==> config.mk <==
export PLATFORM = ihp-sg13g2
export DESIGN_NAME = cfg_chain_loader
export DESIGN_NICKNAME = d
export VERILOG_FILES = /design/src/rtl/cfg_loader_pkg.sv /design/src/rtl/cfg_piso.sv /design/src/rtl/cfg_chain_loader.sv
export SDC_FILE = /design/constraint.sdc
export NUM_CORES = 1
export LEC_CHECK = 0
export ABC_AREA = 0
export BUFFER_PORTS_ARGS = -buffer_cell sg13g2_buf_4
export CAP_MARGIN = 40
export CORE_MARGIN = 24
export CORE_UTILIZATION = 23
export DETAILED_ROUTE_END_ITERATION = 10
export GPL_ROUTABILITY_DRIVEN = 0
export PLACE_DENSITY_LB_ADDON = 0.08
export SKIP_LAST_GASP = 1
export SLEW_MARGIN = 20
export SYNTH_ARGS = -nofsm -noshare
export SYNTH_HDL_FRONTEND = slang
export SYNTH_SLANG_ARGS = --single-unit
==> constraint.sdc <==
create_clock -name clk -period 1.4 [get_ports clk]
set_input_delay 0.28 -clock clk [delete_from_list [all_inputs] [get_ports clk]]
set_output_delay 0.28 -clock clk [all_outputs]
set_load 0.01 [all_outputs]
==> src/rtl/cfg_loader_pkg.sv <==
// rtl/cfg_loader_pkg.sv - shared state encoding and sizing helpers for the column config loader
package cfg_loader_pkg;

    typedef enum logic [2:0] {
        ST_IDLE  = 3'd0,
        ST_WAIT  = 3'd1,
        ST_SHIFT = 3'd2,
        ST_SET   = 3'd3,
        ST_DONE  = 3'd4
    } state_t;

    localparam int WORD_W_DEFAULT = 32;

    // word_bits holds min(WORD_W, bits_left), so it must reach WORD_W itself
    function automatic int word_bits_width(input int word_w);
        return $clog2(word_w + 1);
    endfunction

endpackage

==> src/rtl/cfg_piso.sv <==
// rtl/cfg_piso.sv - parallel-in serial-out register, LSB emitted first
module cfg_piso #(
    parameter int WIDTH = 32
) (
    input  logic             clk,
    input  logic             rst,
    input  logic             load,
    input  logic             shift,
    input  logic [WIDTH-1:0] din,
    output logic             dout
);

    logic [WIDTH-1:0] sr;

    always_ff @(posedge clk or negedge rst) begin
        if (!rst) begin
            sr <= '0;
        end else if (load) begin
            sr <= din;
        end else if (shift) begin
            sr <= sr >> 1;
        end
    end

    assign dout = sr[0];

endmodule

==> src/rtl/cfg_chain_loader.sv <==
// rtl/cfg_chain_loader.sv - serialises bitstream words onto a column config chain, then commits it
module cfg_chain_loader
    import cfg_loader_pkg::*;
#(
    parameter int WORD_W    = WORD_W_DEFAULT,
    parameter int CHAIN_LEN = 1024,
    parameter int CNT_W     = 11
) (
    input  logic              clk,
    input  logic              rst,
    input  logic              start,
    input  logic [WORD_W-1:0] cfg_word,
    input  logic              cfg_valid,
    output logic              cfg_ready,
    output logic              shift_out,
    output logic              set_out,
    output logic              cen_out,
    output logic              busy,
    output logic              done
);

    localparam int WB_W = word_bits_width(WORD_W);

    state_t           state, state_nxt;
    logic [CNT_W-1:0] bits_left, bits_left_nxt;
    logic [WB_W-1:0]  word_bits, word_bits_nxt;
    logic             piso_load, piso_shift, piso_bit;

    cfg_piso #(.WIDTH(WORD_W)) u_piso (
        .clk   (clk),
        .rst   (rst),
        .load  (piso_load),
        .shift (piso_shift),
        .din   (cfg_word),
        .dout  (piso_bit)
    );

    always_ff @(posedge clk or negedge rst) begin
        if (!rst) begin
            state     <= ST_IDLE;
            bits_left <= '0;
            word_bits <= '0;
        end else begin
            state     <= state_nxt;
            bits_left <= bits_left_nxt;
            word_bits <= word_bits_nxt;
        end
    end

    // All outputs decode from state only, so an async reset clears them at once
    always_comb begin
        state_nxt     = state;
        bits_left_nxt = bits_left;
        word_bits_nxt = word_bits;
        piso_load     = 1'b0;
        piso_shift    = 1'b0;
        cfg_ready     = 1'b0;
        shift_out     = 1'b0;
        set_out       = 1'b0;
        cen_out       = 1'b0;
        busy          = 1'b0;
        done          = 1'b0;
        case (state)
            ST_IDLE: begin
                if (start) begin
                    state_nxt     = ST_WAIT;
                    bits_left_nxt = CNT_W'(CHAIN_LEN);
                    word_bits_nxt = '0;
                end
            end
            ST_WAIT: begin
                busy      = 1'b1;
                cfg_ready = 1'b1;
                shift_out = piso_bit;
                if (cfg_valid) begin
                    piso_load = 1'b1;
                    state_nxt = ST_SHIFT;
                    if (int'(bits_left) < WORD_W) begin
                        word_bits_nxt = WB_W'(bits_left);
                    end else begin
                        word_bits_nxt = WB_W'(WORD_W);
                    end
                end
            end
            ST_SHIFT: begin
                busy          = 1'b1;
                cen_out       = 1'b1;
                shift_out     = piso_bit;
                piso_shift    = 1'b1;
                bits_left_nxt = bits_left - CNT_W'(1);
                word_bits_nxt = word_bits - WB_W'(1);
                // Last chain bit wins over end-of-word: leftover high bits are dropped
                if (bits_left == CNT_W'(1)) begin
                    state_nxt = ST_SET;
                end else if (word_bits == WB_W'(1)) begin
                    state_nxt = ST_WAIT;
                end
            end
            ST_SET: begin
                busy      = 1'b1;
                set_out   = 1'b1;
                cen_out   = 1'b1;
                state_nxt = ST_DONE;
            end
            ST_DONE: begin
                done      = 1'b1;
                state_nxt = ST_IDLE;
            end
            default: begin
                state_nxt = ST_IDLE;
            end
        endcase
    end

endmodule

==> qor.csv, run 1 <==
stage,metric,value,unit
detailed_routing,DR vias,1873,
die,tap cells,0,
pwr,sequential power share,54.1,%
detailed_routing,drt first-iter violations,64,
timing,"Slew Viols, Final",0,
cts,hold buffers post-CTS,0,
pwr,LEAKAGE,932.2,nW
pwr,total power after layout,0.006023,W
detailed_routing,wire length per cell,30.31,microns
die,core area,20140,sq um
yosys,Post-Syn Area,4779,sq um
place,Cell Count Post-Placement,294,
cts,CTS tree,built,
cts,CTS Buf Count,9,
pwr,Clock power frac,14.4,%
final_layout,footprint of the multi-input gates,2070,sq um
grt,vias in the first global route,2059,
final_layout,nets,343,
grt,largest net degree at the start of global routing,9,
cts,H-tree Lvls,3,
final_layout,Util after Layout,28.62,%
yosys,Synth Warn #,1,
yosys,Yosys cell types,28,
timing,max-fanout violation count,0,
pwr,Net Sw Frac,24.01,%
cts,Worst-path clk slew,0.03,ns
die,Die X,192.2,microns
timing,clock skew,0.005171,ns
final_layout,Reg area,2547,sq um
pwr,Max IR drop VDD,6743,uV
final_layout,share of cells above drive strength 1,19.74,%
timing,Fmax,784.5,MHz
final_layout,"non-filler cells, final",309,
min_path,Worst Hold Class,primary input to flop,
worst_setup_path,critical path capture point type,primary output,
detailed_routing,Routed Antenna Nets,0,
grt,initial antenna violation count,0,
cts,CTS max path bufs,2,
timing,RSZ-0062 raised after global routing,no,
detailed_routing,drt pass-1 iters,4,
cts,clock sink count,52,
die,die area,36920,sq um
detailed_routing,vias per cell,6.061,
timing,worst-margin pin slew,0.2857,ns
timing,Tmin final,1.275,ns
yosys,mean area per synthesized cell,20.34,sq um
yosys,"FF+latch count, synth",52,
yosys,Mapped Cells,235,
die,Ports,42,
die,Initial Utilization,23.73,%
timing,# setup viols final,0,
worst_setup_path,required time worst endpoint,1.12,ns
pwr,Gate power share,31.4,%
timing,Final Cycle Share,91.05,%
yosys,sequential fraction of the synthesis area,53.31,%
final_layout,Fill cells,1351,
yosys,"Net Count, Synth",271,
grt,Total GRT Usage,3.604,%
pwr,Power Density,1045,nW/um^2
timing,final hold violations,0,
timing,Max-slew headroom,88.61,%
run,MaxCap Viol Count,0,
cts,worst skew pair latency,0.18,ns
place,hpwl dp,7.375,mm
grt,grt ovf,0,
timing,Setup TNS Final,0,ns
worst_setup_path,Setup Crit Path Kind,flop to primary output,
worst_setup_path,Critical Path Source Type,flop,
die,Die Y,192.2,microns
place,Port-buffer cells,41,
detailed_routing,drt drc,0,
grt,first-pass GRT wire length,14.50,mm
die,Site Rows,37,
worst_setup_path,largest fanout on the critical path,6,
final_layout,ANT cells,0,
pwr,internal cell power,0.004576,W
cts,CTS Root Buffer Type,buf_8,
final_layout,area grow syn2layout,20.62,%
outcome,outcome,finished clean,
pwr,P_sw,0.001446,W
detailed_routing,routed wire length,9.365,mm
cts,CTS resizes,0,
worst_setup_path,critical path arrival,0.99,ns
cts,Post-CTS Repair Setup Buffers,0,
timing,Min Hold Slack,0.2833,ns
state kept, by name, summed over array words and instances (netlist names):
name and count:
state 3, word_bits 6, u_piso.sr 32, bits_left 11
final timing paths:
check	from	to	slack, ns	depth (start not counted)
worst max-delay path	state[2]	cfg_ready	0.13	4
worst min-delay path	cfg_valid	state[0]	0.28	2
worst max register to register	state[0]	u_piso.sr[17]	0.19	5
worst min register to register	u_piso.sr[0]	u_piso.sr[0]	0.29	2
max in group asynchronous	rst	u_piso.sr[7]	0.67	3
min in group asynchronous	rst	bits_left[5]	0.31	1
critical path: stages (launching register included):
cell,delay [ns]
dfrbpq_1,0.23
nor2_1,0.16
nand2_1,0.17
inv_1,0.13
buf_4,0.13
power by group through the flow:
stage | Sequential, W | Clock [W] | Combinational, W
finish | 0.00326 | 0.000869 | 0.00189
global route | 0.00333 | 0.000959 | 0.00212
CTS | 0.00327 | 0.000904 | 0.00193
detailed placement | 0.00329 | 0 | 0.00190
global placement | 0.00329 | 0 | 0.00193
floorplan | 0.00317 | 0 | 0.00146
cells by family after synthesis:
kind of cell | Yosys count | synth area share (%)
flops | 52 | 53.31
buf+inv | 22 | 3.379
compound gates | 29 | 5.881
simple gates | 68 | 13.21
xor+xnor | 1 | 0.3037
mux | 63 | 23.92
cell usage after synthesis:
| cell | count | area share, % |
|---|---|---|
| buf_1 | 7 | 1.1 |
| nor3_1 | 5 | 0.95 |
| or2_1 | 2 | 0.38 |
| nor2b_1 | 2 | 0.38 |
| nand4_1 | 1 | 0.23 |
| inv_1 | 10 | 1.1 |
| dfrbpq_1 | 52 | 53 |
| or3_1 | 3 | 0.80 |
| mux2_1 | 63 | 24 |
| nand3_1 | 4 | 0.76 |
| nand2b_1 | 3 | 0.57 |
| a221oi_1 | 1 | 0.30 |
| nand3b_1 | 3 | 0.80 |
| nor2b_2 | 2 | 0.53 |
| nor2_1 | 14 | 2.1 |
| a21o_1 | 1 | 0.27 |
| and3_1 | 1 | 0.27 |
| or4_1 | 3 | 0.91 |
| a22oi_1 | 5 | 1.1 |
| nand2b_2 | 1 | 0.30 |
| buf_4 | 2 | 0.61 |
| xor2_1 | 1 | 0.30 |
| o21ai_1 | 16 | 3.0 |
| a21oi_1 | 6 | 1.1 |
| and2_1 | 7 | 1.3 |
| buf_2 | 3 | 0.57 |
| nor4_1 | 4 | 0.91 |
| nand2_1 | 13 | 2.0 |
placed cells by master (no fill, tap or decap), types with 6 or more instances in the layout:
cell	Yosys	routed
buf_1	7	24
a21oi_1	6	6
buf_8	0	9
o21ai_1	16	16
dfrbpq_1	52	52
inv_1	10	14
mux2_1	63	63
buf_4	2	44
nor2_1	14	14
and2_1	7	7
nand2_1	13	13
final cells by class:
class,instances,share of cell area (%)
Sequential cell,52,44.19
Multi-Input combinational cell,161,35.91
Timing Repair Buffer,73,14.89
Clock inverter,4,0.3777
Inverter,10,0.9443
Clock buffer,9,3.683
per-stage QoR:
step / worst slack [ns] / area [sq um]
6_report: 0.1253 / 5764
3_3_place_gp: 0.2161 / 5516
5_1_grt: 0.02677 / 5764
4_1_cts: 0.02655 / 5750
2_1_floorplan: 0.3009 / 4779
3_5_place_dp: 0.2298 / 5516
metal layers:
layer,wire (microns),up-vias,GRT usage (%)
Metal5,0,-,0
Metal3,4210,24,5.862
Metal2,5033,821,8.865
Metal4,121,0,0
Metal1,-,1028,-
Power figures use the tool's default switching activity.
==> run 2, diff against run 1 <==
Settings changed: CELL_PAD_IN_SITES_DETAIL_PLACEMENT set to 1, CELL_PAD_IN_SITES_GLOBAL_PLACEMENT set to 1.
==> qor.csv, run 2 (synthesized netlist as in run 1, its figures left out) <==
stage,metric,value,unit
detailed_routing,post-route Metal2 wirelength,5.169,mm
grt,initial antenna violation count,0,
die,Die X,192.2,microns
worst_setup_path,Worst Path Buf+Inv,2,
grt,vias in the first global route,2202,
final_layout,Top Registers,"u_piso.sr x32, bits_left x11, word_bits x6",
worst_setup_path,critical path capture point type,flop,
final_layout,nets,341,
grt,Total GRT Usage,3.844,%
worst_setup_path,Critical Path Source Type,flop,
cts,hold buffers post-CTS,0,
pwr,Power Density,1047,nW/um^2
die,Site Rows,37,
pwr,LEAKAGE,909.7,nW
run,MaxCap Viol Count,0,
pwr,Max IR drop VDD,7303,uV
die,core area,20140,sq um
timing,Final Cycle Share,87.99,%
cts,H-tree Lvls,3,
timing,Fmax,811.8,MHz
worst_setup_path,required time worst endpoint,1.46,ns
cts,CTS max path bufs,2,
grt,first-pass GRT wire length,15.51,mm
worst_setup_path,CP max-delay cell,dfrbpq_1,
grt,largest net degree at the start of global routing,9,
final_layout,ANT cells,0,
die,Die Y,192.2,microns
final_layout,Reg area,2547,sq um
worst_setup_path,cell family with most CP delay,buffers and inverters,
min_path,Worst Hold Class,primary input to flop,
detailed_routing,Metal3 Wirelength,4.781,mm
die,die area,36920,sq um
place,hpwl dp,7.685,mm
pwr,total power after layout,0.006040,W
detailed_routing,drt first-iter violations,79,
worst_setup_path,Setup Crit Path Kind,flop to flop,
grt,grt ovf,0,
detailed_routing,drt drc,0,
place,Port-buffer cells,41,
timing,clock skew,0.003936,ns
worst_setup_path,reg2reg start,state[1],
final_layout,"commonest cells after routing, fill and taps aside","mux2_1 (63), dfrbpq_1 (52), buf_4 (44)",
cts,CTS Buf Count,9,
min_path,Hold Path Origin,cfg_valid,
detailed_routing,drt pass-1 iters,4,
detailed_routing,DR vias,1896,
worst_setup_path,CP max stage delay,0.23,ns
detailed_routing,WL Metal4,0,microns
detailed_routing,vias per cell,6.176,
final_layout,share of cells above drive strength 1,20.52,%
final_layout,fin area,5770,sq um
timing,Max-slew headroom,88.17,%
timing,final hold violations,0,
worst_setup_path,Worst setup startpoint,state[1],
detailed_routing,Routed Antenna Nets,0,
cts,CTS Root Buffer Type,buf_8,
timing,worst-margin pin slew,0.2965,ns
final_layout,"commonest non-fill, non-tap cell in the layout",mux2_1,
cts,clock sink count,52,
final_layout,number of flip-flops in the largest register,32,
timing,# setup viols final,0,
timing,"Slew Viols, Final",0,
place,Placed Instance Area,5503,sq um
detailed_routing,routed wire length,9.950,mm
final_layout,area grow syn2layout,20.73,%
final_layout,footprint of the multi-input gates,2074,sq um
timing,Setup TNS Final,0,ns
cts,CTS tree,built,
worst_setup_path,largest fanout on the critical path,8,
cts,Worst-path clk slew,0.03,ns
timing,Min Hold Slack,0.2848,ns
die,Initial Utilization,23.73,%
die,tap cells,0,
timing,max-fanout violation count,0,
final_layout,Fill cells,1424,
cts,worst skew pair latency,0.18,ns
timing,Tmin final,1.232,ns
worst_setup_path,crit path cell chain,nor2b_2 > nand2b_2 > buf_1 > buf_1 > mux2_1 > mux2_1,
worst_setup_path,critical path arrival,1.29,ns
detailed_routing,wire length per cell,32.41,microns
final_layout,Top reg by flops,u_piso.sr,
die,Ports,42,
outcome,outcome,finished clean,
timing,RSZ-0062 raised after global routing,no,
## run 2: changes by cell type in the layout (fill, tap and decap cells not counted), sizes merged
cell  delta
buf      -2
## run 2: power breakdown
| part | internal (W) | switching, W |
|---|---|---|
| clock | 0.000483 | 0.000392 |
| sequential | 0.00297 | 0.000288 |
| combinational | 0.00113 | 0.000782 |
## run 2: what timing repair did
item	in CTS	in global routing
setup buffers	0	4
resized for setup	0	1
endpoints found under the setup margin	0	1
## run 2: stage by stage
step                cells  worst slack, ns  util, %
floorplan             235           0.3009        -
global placement      290           0.1903    27.32
detailed placement    290           0.1772    27.32
CTS                   303          0.02266    28.49
global route          307          0.02549    28.65
finish                307           0.1681    28.65
## run 2: path summary, 6_finish.rpt
kind                                  to  slack (ns)  cells past startpoint
hold / removal                  state[0]        0.28                      2
max in group asynchronous  u_piso.sr[11]        0.68                      3
setup reg to reg           u_piso.sr[29]        0.17                      6
hold reg to reg             u_piso.sr[0]        0.29                      2
setup / recovery           u_piso.sr[29]        0.17                      6
min in group asynchronous   word_bits[5]        0.32                      1
## run 2: layer usage
metal | vias to the layer above | share of wire, % | track usage [%]
Metal1 | 1019 | - | -
Metal2 | 877 | 52 | 8.951
Metal3 | 0 | 48 | 6.645
Metal4 | 0 | 0 | 0
Metal5 | - | 0 | 0
## run 2: layout make-up
type                    instances  share of cell area, %
clock buffers                   9                  3.679
clock inverters                 4                 0.3774
inverters                      10                 0.9434
multi-input cells             161                  35.94
flip-flops and latches         52                  44.15
repair buffers                 71                  14.91
==> run 3, diff against run 2 <==
Settings changed: CELL_PAD_IN_SITES_DETAIL_PLACEMENT 1 to 0, SYNTH_HIERARCHICAL set to 1.
==> qor.csv, run 3 <==
stage,metric,value,unit
timing,Fmax,821.3,MHz
timing,max-fanout violation count,0,
grt,first-pass GRT wire length,14.49,mm
worst_setup_path,Critical Path Source Type,flop,
yosys,main area contributors after synthesis,"dfrbpq_1 (51%), mux2_1 (22%), o21ai_1 (3.8%), buf_16 (3.7%), nor2_1 (2.2%)",
yosys,Yosys top cell by area,dfrbpq_1,
cts,CTS resizes,0,
die,Site Rows,38,
yosys,Mapped Cells,234,
worst_setup_path,worst r2r path cells,7,
outcome,outcome,finished clean,
final_layout,Fill cells,1428,
timing,Tmin final,1.218,ns
yosys,sequential fraction of the synthesis area,51.34,%
die,Die X,194.9,microns
yosys,Synth top cells by count,"mux2_1 (61), dfrbpq_1 (52), o21ai_1 (21)",
yosys,most common flop cell mapped by yosys,dfrbpq_1,
detailed_routing,drt pass-1 iters,4,
worst_setup_path,required time worst endpoint,1.46,ns
detailed_routing,routed wire length,9.234,mm
detailed_routing,drt first-iter violations,50,
worst_setup_path,critical path capture point type,flop,
detailed_routing,Routed Antenna Nets,0,
min_path,Hold EP,u_piso/sr[6],
timing,worst-margin pin slew,0.2897,ns
final_layout,"commonest cells after routing, fill and taps aside","mux2_1 (61), dfrbpq_1 (52), buf_4 (45)",
final_layout,Top Registers,"u_piso/sr x32, bits_left x11, word_bits x6",
run,MaxCap Viol Count,0,
timing,Setup TNS Final,0,ns
final_layout,Top reg by flops,u_piso/sr,
yosys,"count leader, synth",mux2_1,
final_layout,ANT cells,0,
grt,vias in the first global route,2138,
final_layout,share of cells above drive strength 1,22.88,%
pwr,Gate power share,32.6,%
timing,clock skew,0.002734,ns
timing,# setup viols final,0,
yosys,Synth Warn #,4,
final_layout,number of flip-flops in the largest register,32,
worst_setup_path,reg2reg start,state[2],
cts,CTS max path bufs,2,
die,Ports,42,
detailed_routing,DR vias,1873,
yosys,Yosys cell types,29,
detailed_routing,vias per cell,6.121,
cts,worst skew pair latency,0.18,ns
yosys,post-synth top area share,51.34,%
die,Initial Utilization,23.52,%
final_layout,Util after Layout,27.58,%
cts,CTS Buf Count,9,
cts,hold buffers post-CTS,0,
detailed_routing,wire length per cell,30.18,microns
die,core area,21100,sq um
cts,H-tree Lvls,3,
pwr,Max IR drop VDD,10110,uV
timing,Max-slew headroom,88.45,%
pwr,Net Sw Frac,23.86,%
yosys,"FF+latch count, synth",52,
timing,slack of the critical path,0.1825,ns
cts,Post-CTS Repair Setup Buffers,0,
min_path,Worst Hold Class,primary input to flop,
grt,Total GRT Usage,3.398,%
pwr,sequential power share,53.3,%
pwr,Power Density,1063,nW/um^2
worst_setup_path,Worst R2R End,u_piso/sr[25],
worst_setup_path,Setup Crit Path Kind,flop to flop,
pwr,LEAKAGE,988.4,nW
cts,CTS Root Buffer Type,buf_8,
grt,initial antenna violation count,0,
min_path,Hold Path Origin,cfg_word[6],
die,tap cells,0,
timing,Final Cycle Share,86.97,%
timing,final hold violations,0,
pwr,Clock power frac,14.1,%
yosys,Post-Syn Area,4962,sq um
yosys,mean area per synthesized cell,21.21,sq um
final_layout,"commonest non-fill, non-tap cell in the layout",mux2_1,
grt,largest net degree at the start of global routing,9,
final_layout,area grow syn2layout,17.26,%
worst_setup_path,largest fanout on the critical path,8,
cts,clock sink count,52,
pwr,P_sw,0.001476,W
pwr,internal cell power,0.004710,W
place,Place WS,0.1542,ns
cts,Worst-path clk slew,0.03,ns
worst_setup_path,reg2reg setup slack,0.18,ns
place,Port-buffer cells,41,
pwr,total power after layout,0.006187,W
timing,"Slew Viols, Final",0,
final_layout,nets,340,
cts,CTS tree,built,
die,die area,37980,sq um
detailed_routing,drt drc,0,
place,hpwl dp,7.104,mm
worst_setup_path,critical path arrival,1.28,ns
min_path,hold depth,2,
yosys,"Net Count, Synth",270,
timing,RSZ-0062 raised after global routing,no,
grt,grt ovf,0,
die,Die Y,194.9,microns
==> run 3: cell count changes after synthesis, moves of 3 or more <==
cell      before  now
buf_16         0    4
nand2b_1       3    8
buf_1          7    2
buf_4          2    5
nand2_1       13    8
a22oi_1        5    2
o21ai_1       16   21
nor4_1         4    1
and2_1         7    4
==> run 3: layout make-up <==
class | count | area, sq um | area share, %
inverter | 8 | 43.55 | 0.7484
sequential | 52 | 2547 | 43.78
multi-input combinational | 161 | 2085 | 35.83
timing repair buffer | 72 | 909.0 | 15.62
clock buffer | 9 | 212.3 | 3.648
clock inverter | 4 | 21.77 | 0.3742
==> run 3: how the worst max path moves through the flow <==
stage                   from       endpoint  slack [ns]
finish              state[2]  u_piso/sr[25]        0.18
global route        state[2]  u_piso/sr[29]        0.05
CTS                 state[2]  u_piso/sr[25]        0.14
detailed placement  state[2]  u_piso/sr[22]        0.15
global placement    state[1]  u_piso/sr[17]        0.16
floorplan           state[1]   u_piso/sr[0]        0.16
==> run 3: worst max-delay path, cell delays in order (launching register included) <==
cell	delay, ns
dfrbpq_1	0.21
nand2b_1	0.11
inv_1	0.06
nand2_1	0.07
inv_1	0.17
buf_4	0.19
mux2_1	0.17
mux2_1	0.11
==> run 3: metal layers <==
metal	routed length [microns]	part of all wire, %	track usage, %	vias to the layer above
Metal4	34	0.37	0	0
Metal3	4737	51	6.183	11
Metal2	4462	48	7.525	855
Metal1	-	-	-	1007
Metal5	0	0	0	-
==> run 3: kinds of logic after synthesis <==
logic type	share of synthesized area, %
buffers and inverters	6.655
xor gates and xnor gates	0.2925
AOI/OAI and AO/OA	6.287
DFF	51.34
and+or+nand+nor	12.32
muxes	23.11
==> run 3: power groups by stage <==
| stage | clock, W | sequential [W] | combinational, W |
|---|---|---|---|
| floorplan | 0 | 0.00323 | 0.00167 |
| global placement | 0 | 0.00335 | 0.00205 |
| detailed placement | 0 | 0.00333 | 0.00204 |
| CTS | 0.000922 | 0.00331 | 0.00205 |
| global route | 0.000977 | 0.00337 | 0.00223 |
| finish | 0.000875 | 0.00330 | 0.00202 |
==> run 3: stage by stage <==
step / instance area [sq um] / instances / hold WS, ns
final: 5819 / 306 / 0.2922
after global routing: 5819 / 306 / 0.2691
after CTS: 5819 / 306 / 0.2757
after detailed placement: 5585 / 293 / 0.3001
after global placement: 5585 / 293 / 0.2984
after floorplan: 4962 / 234 / 0.2772
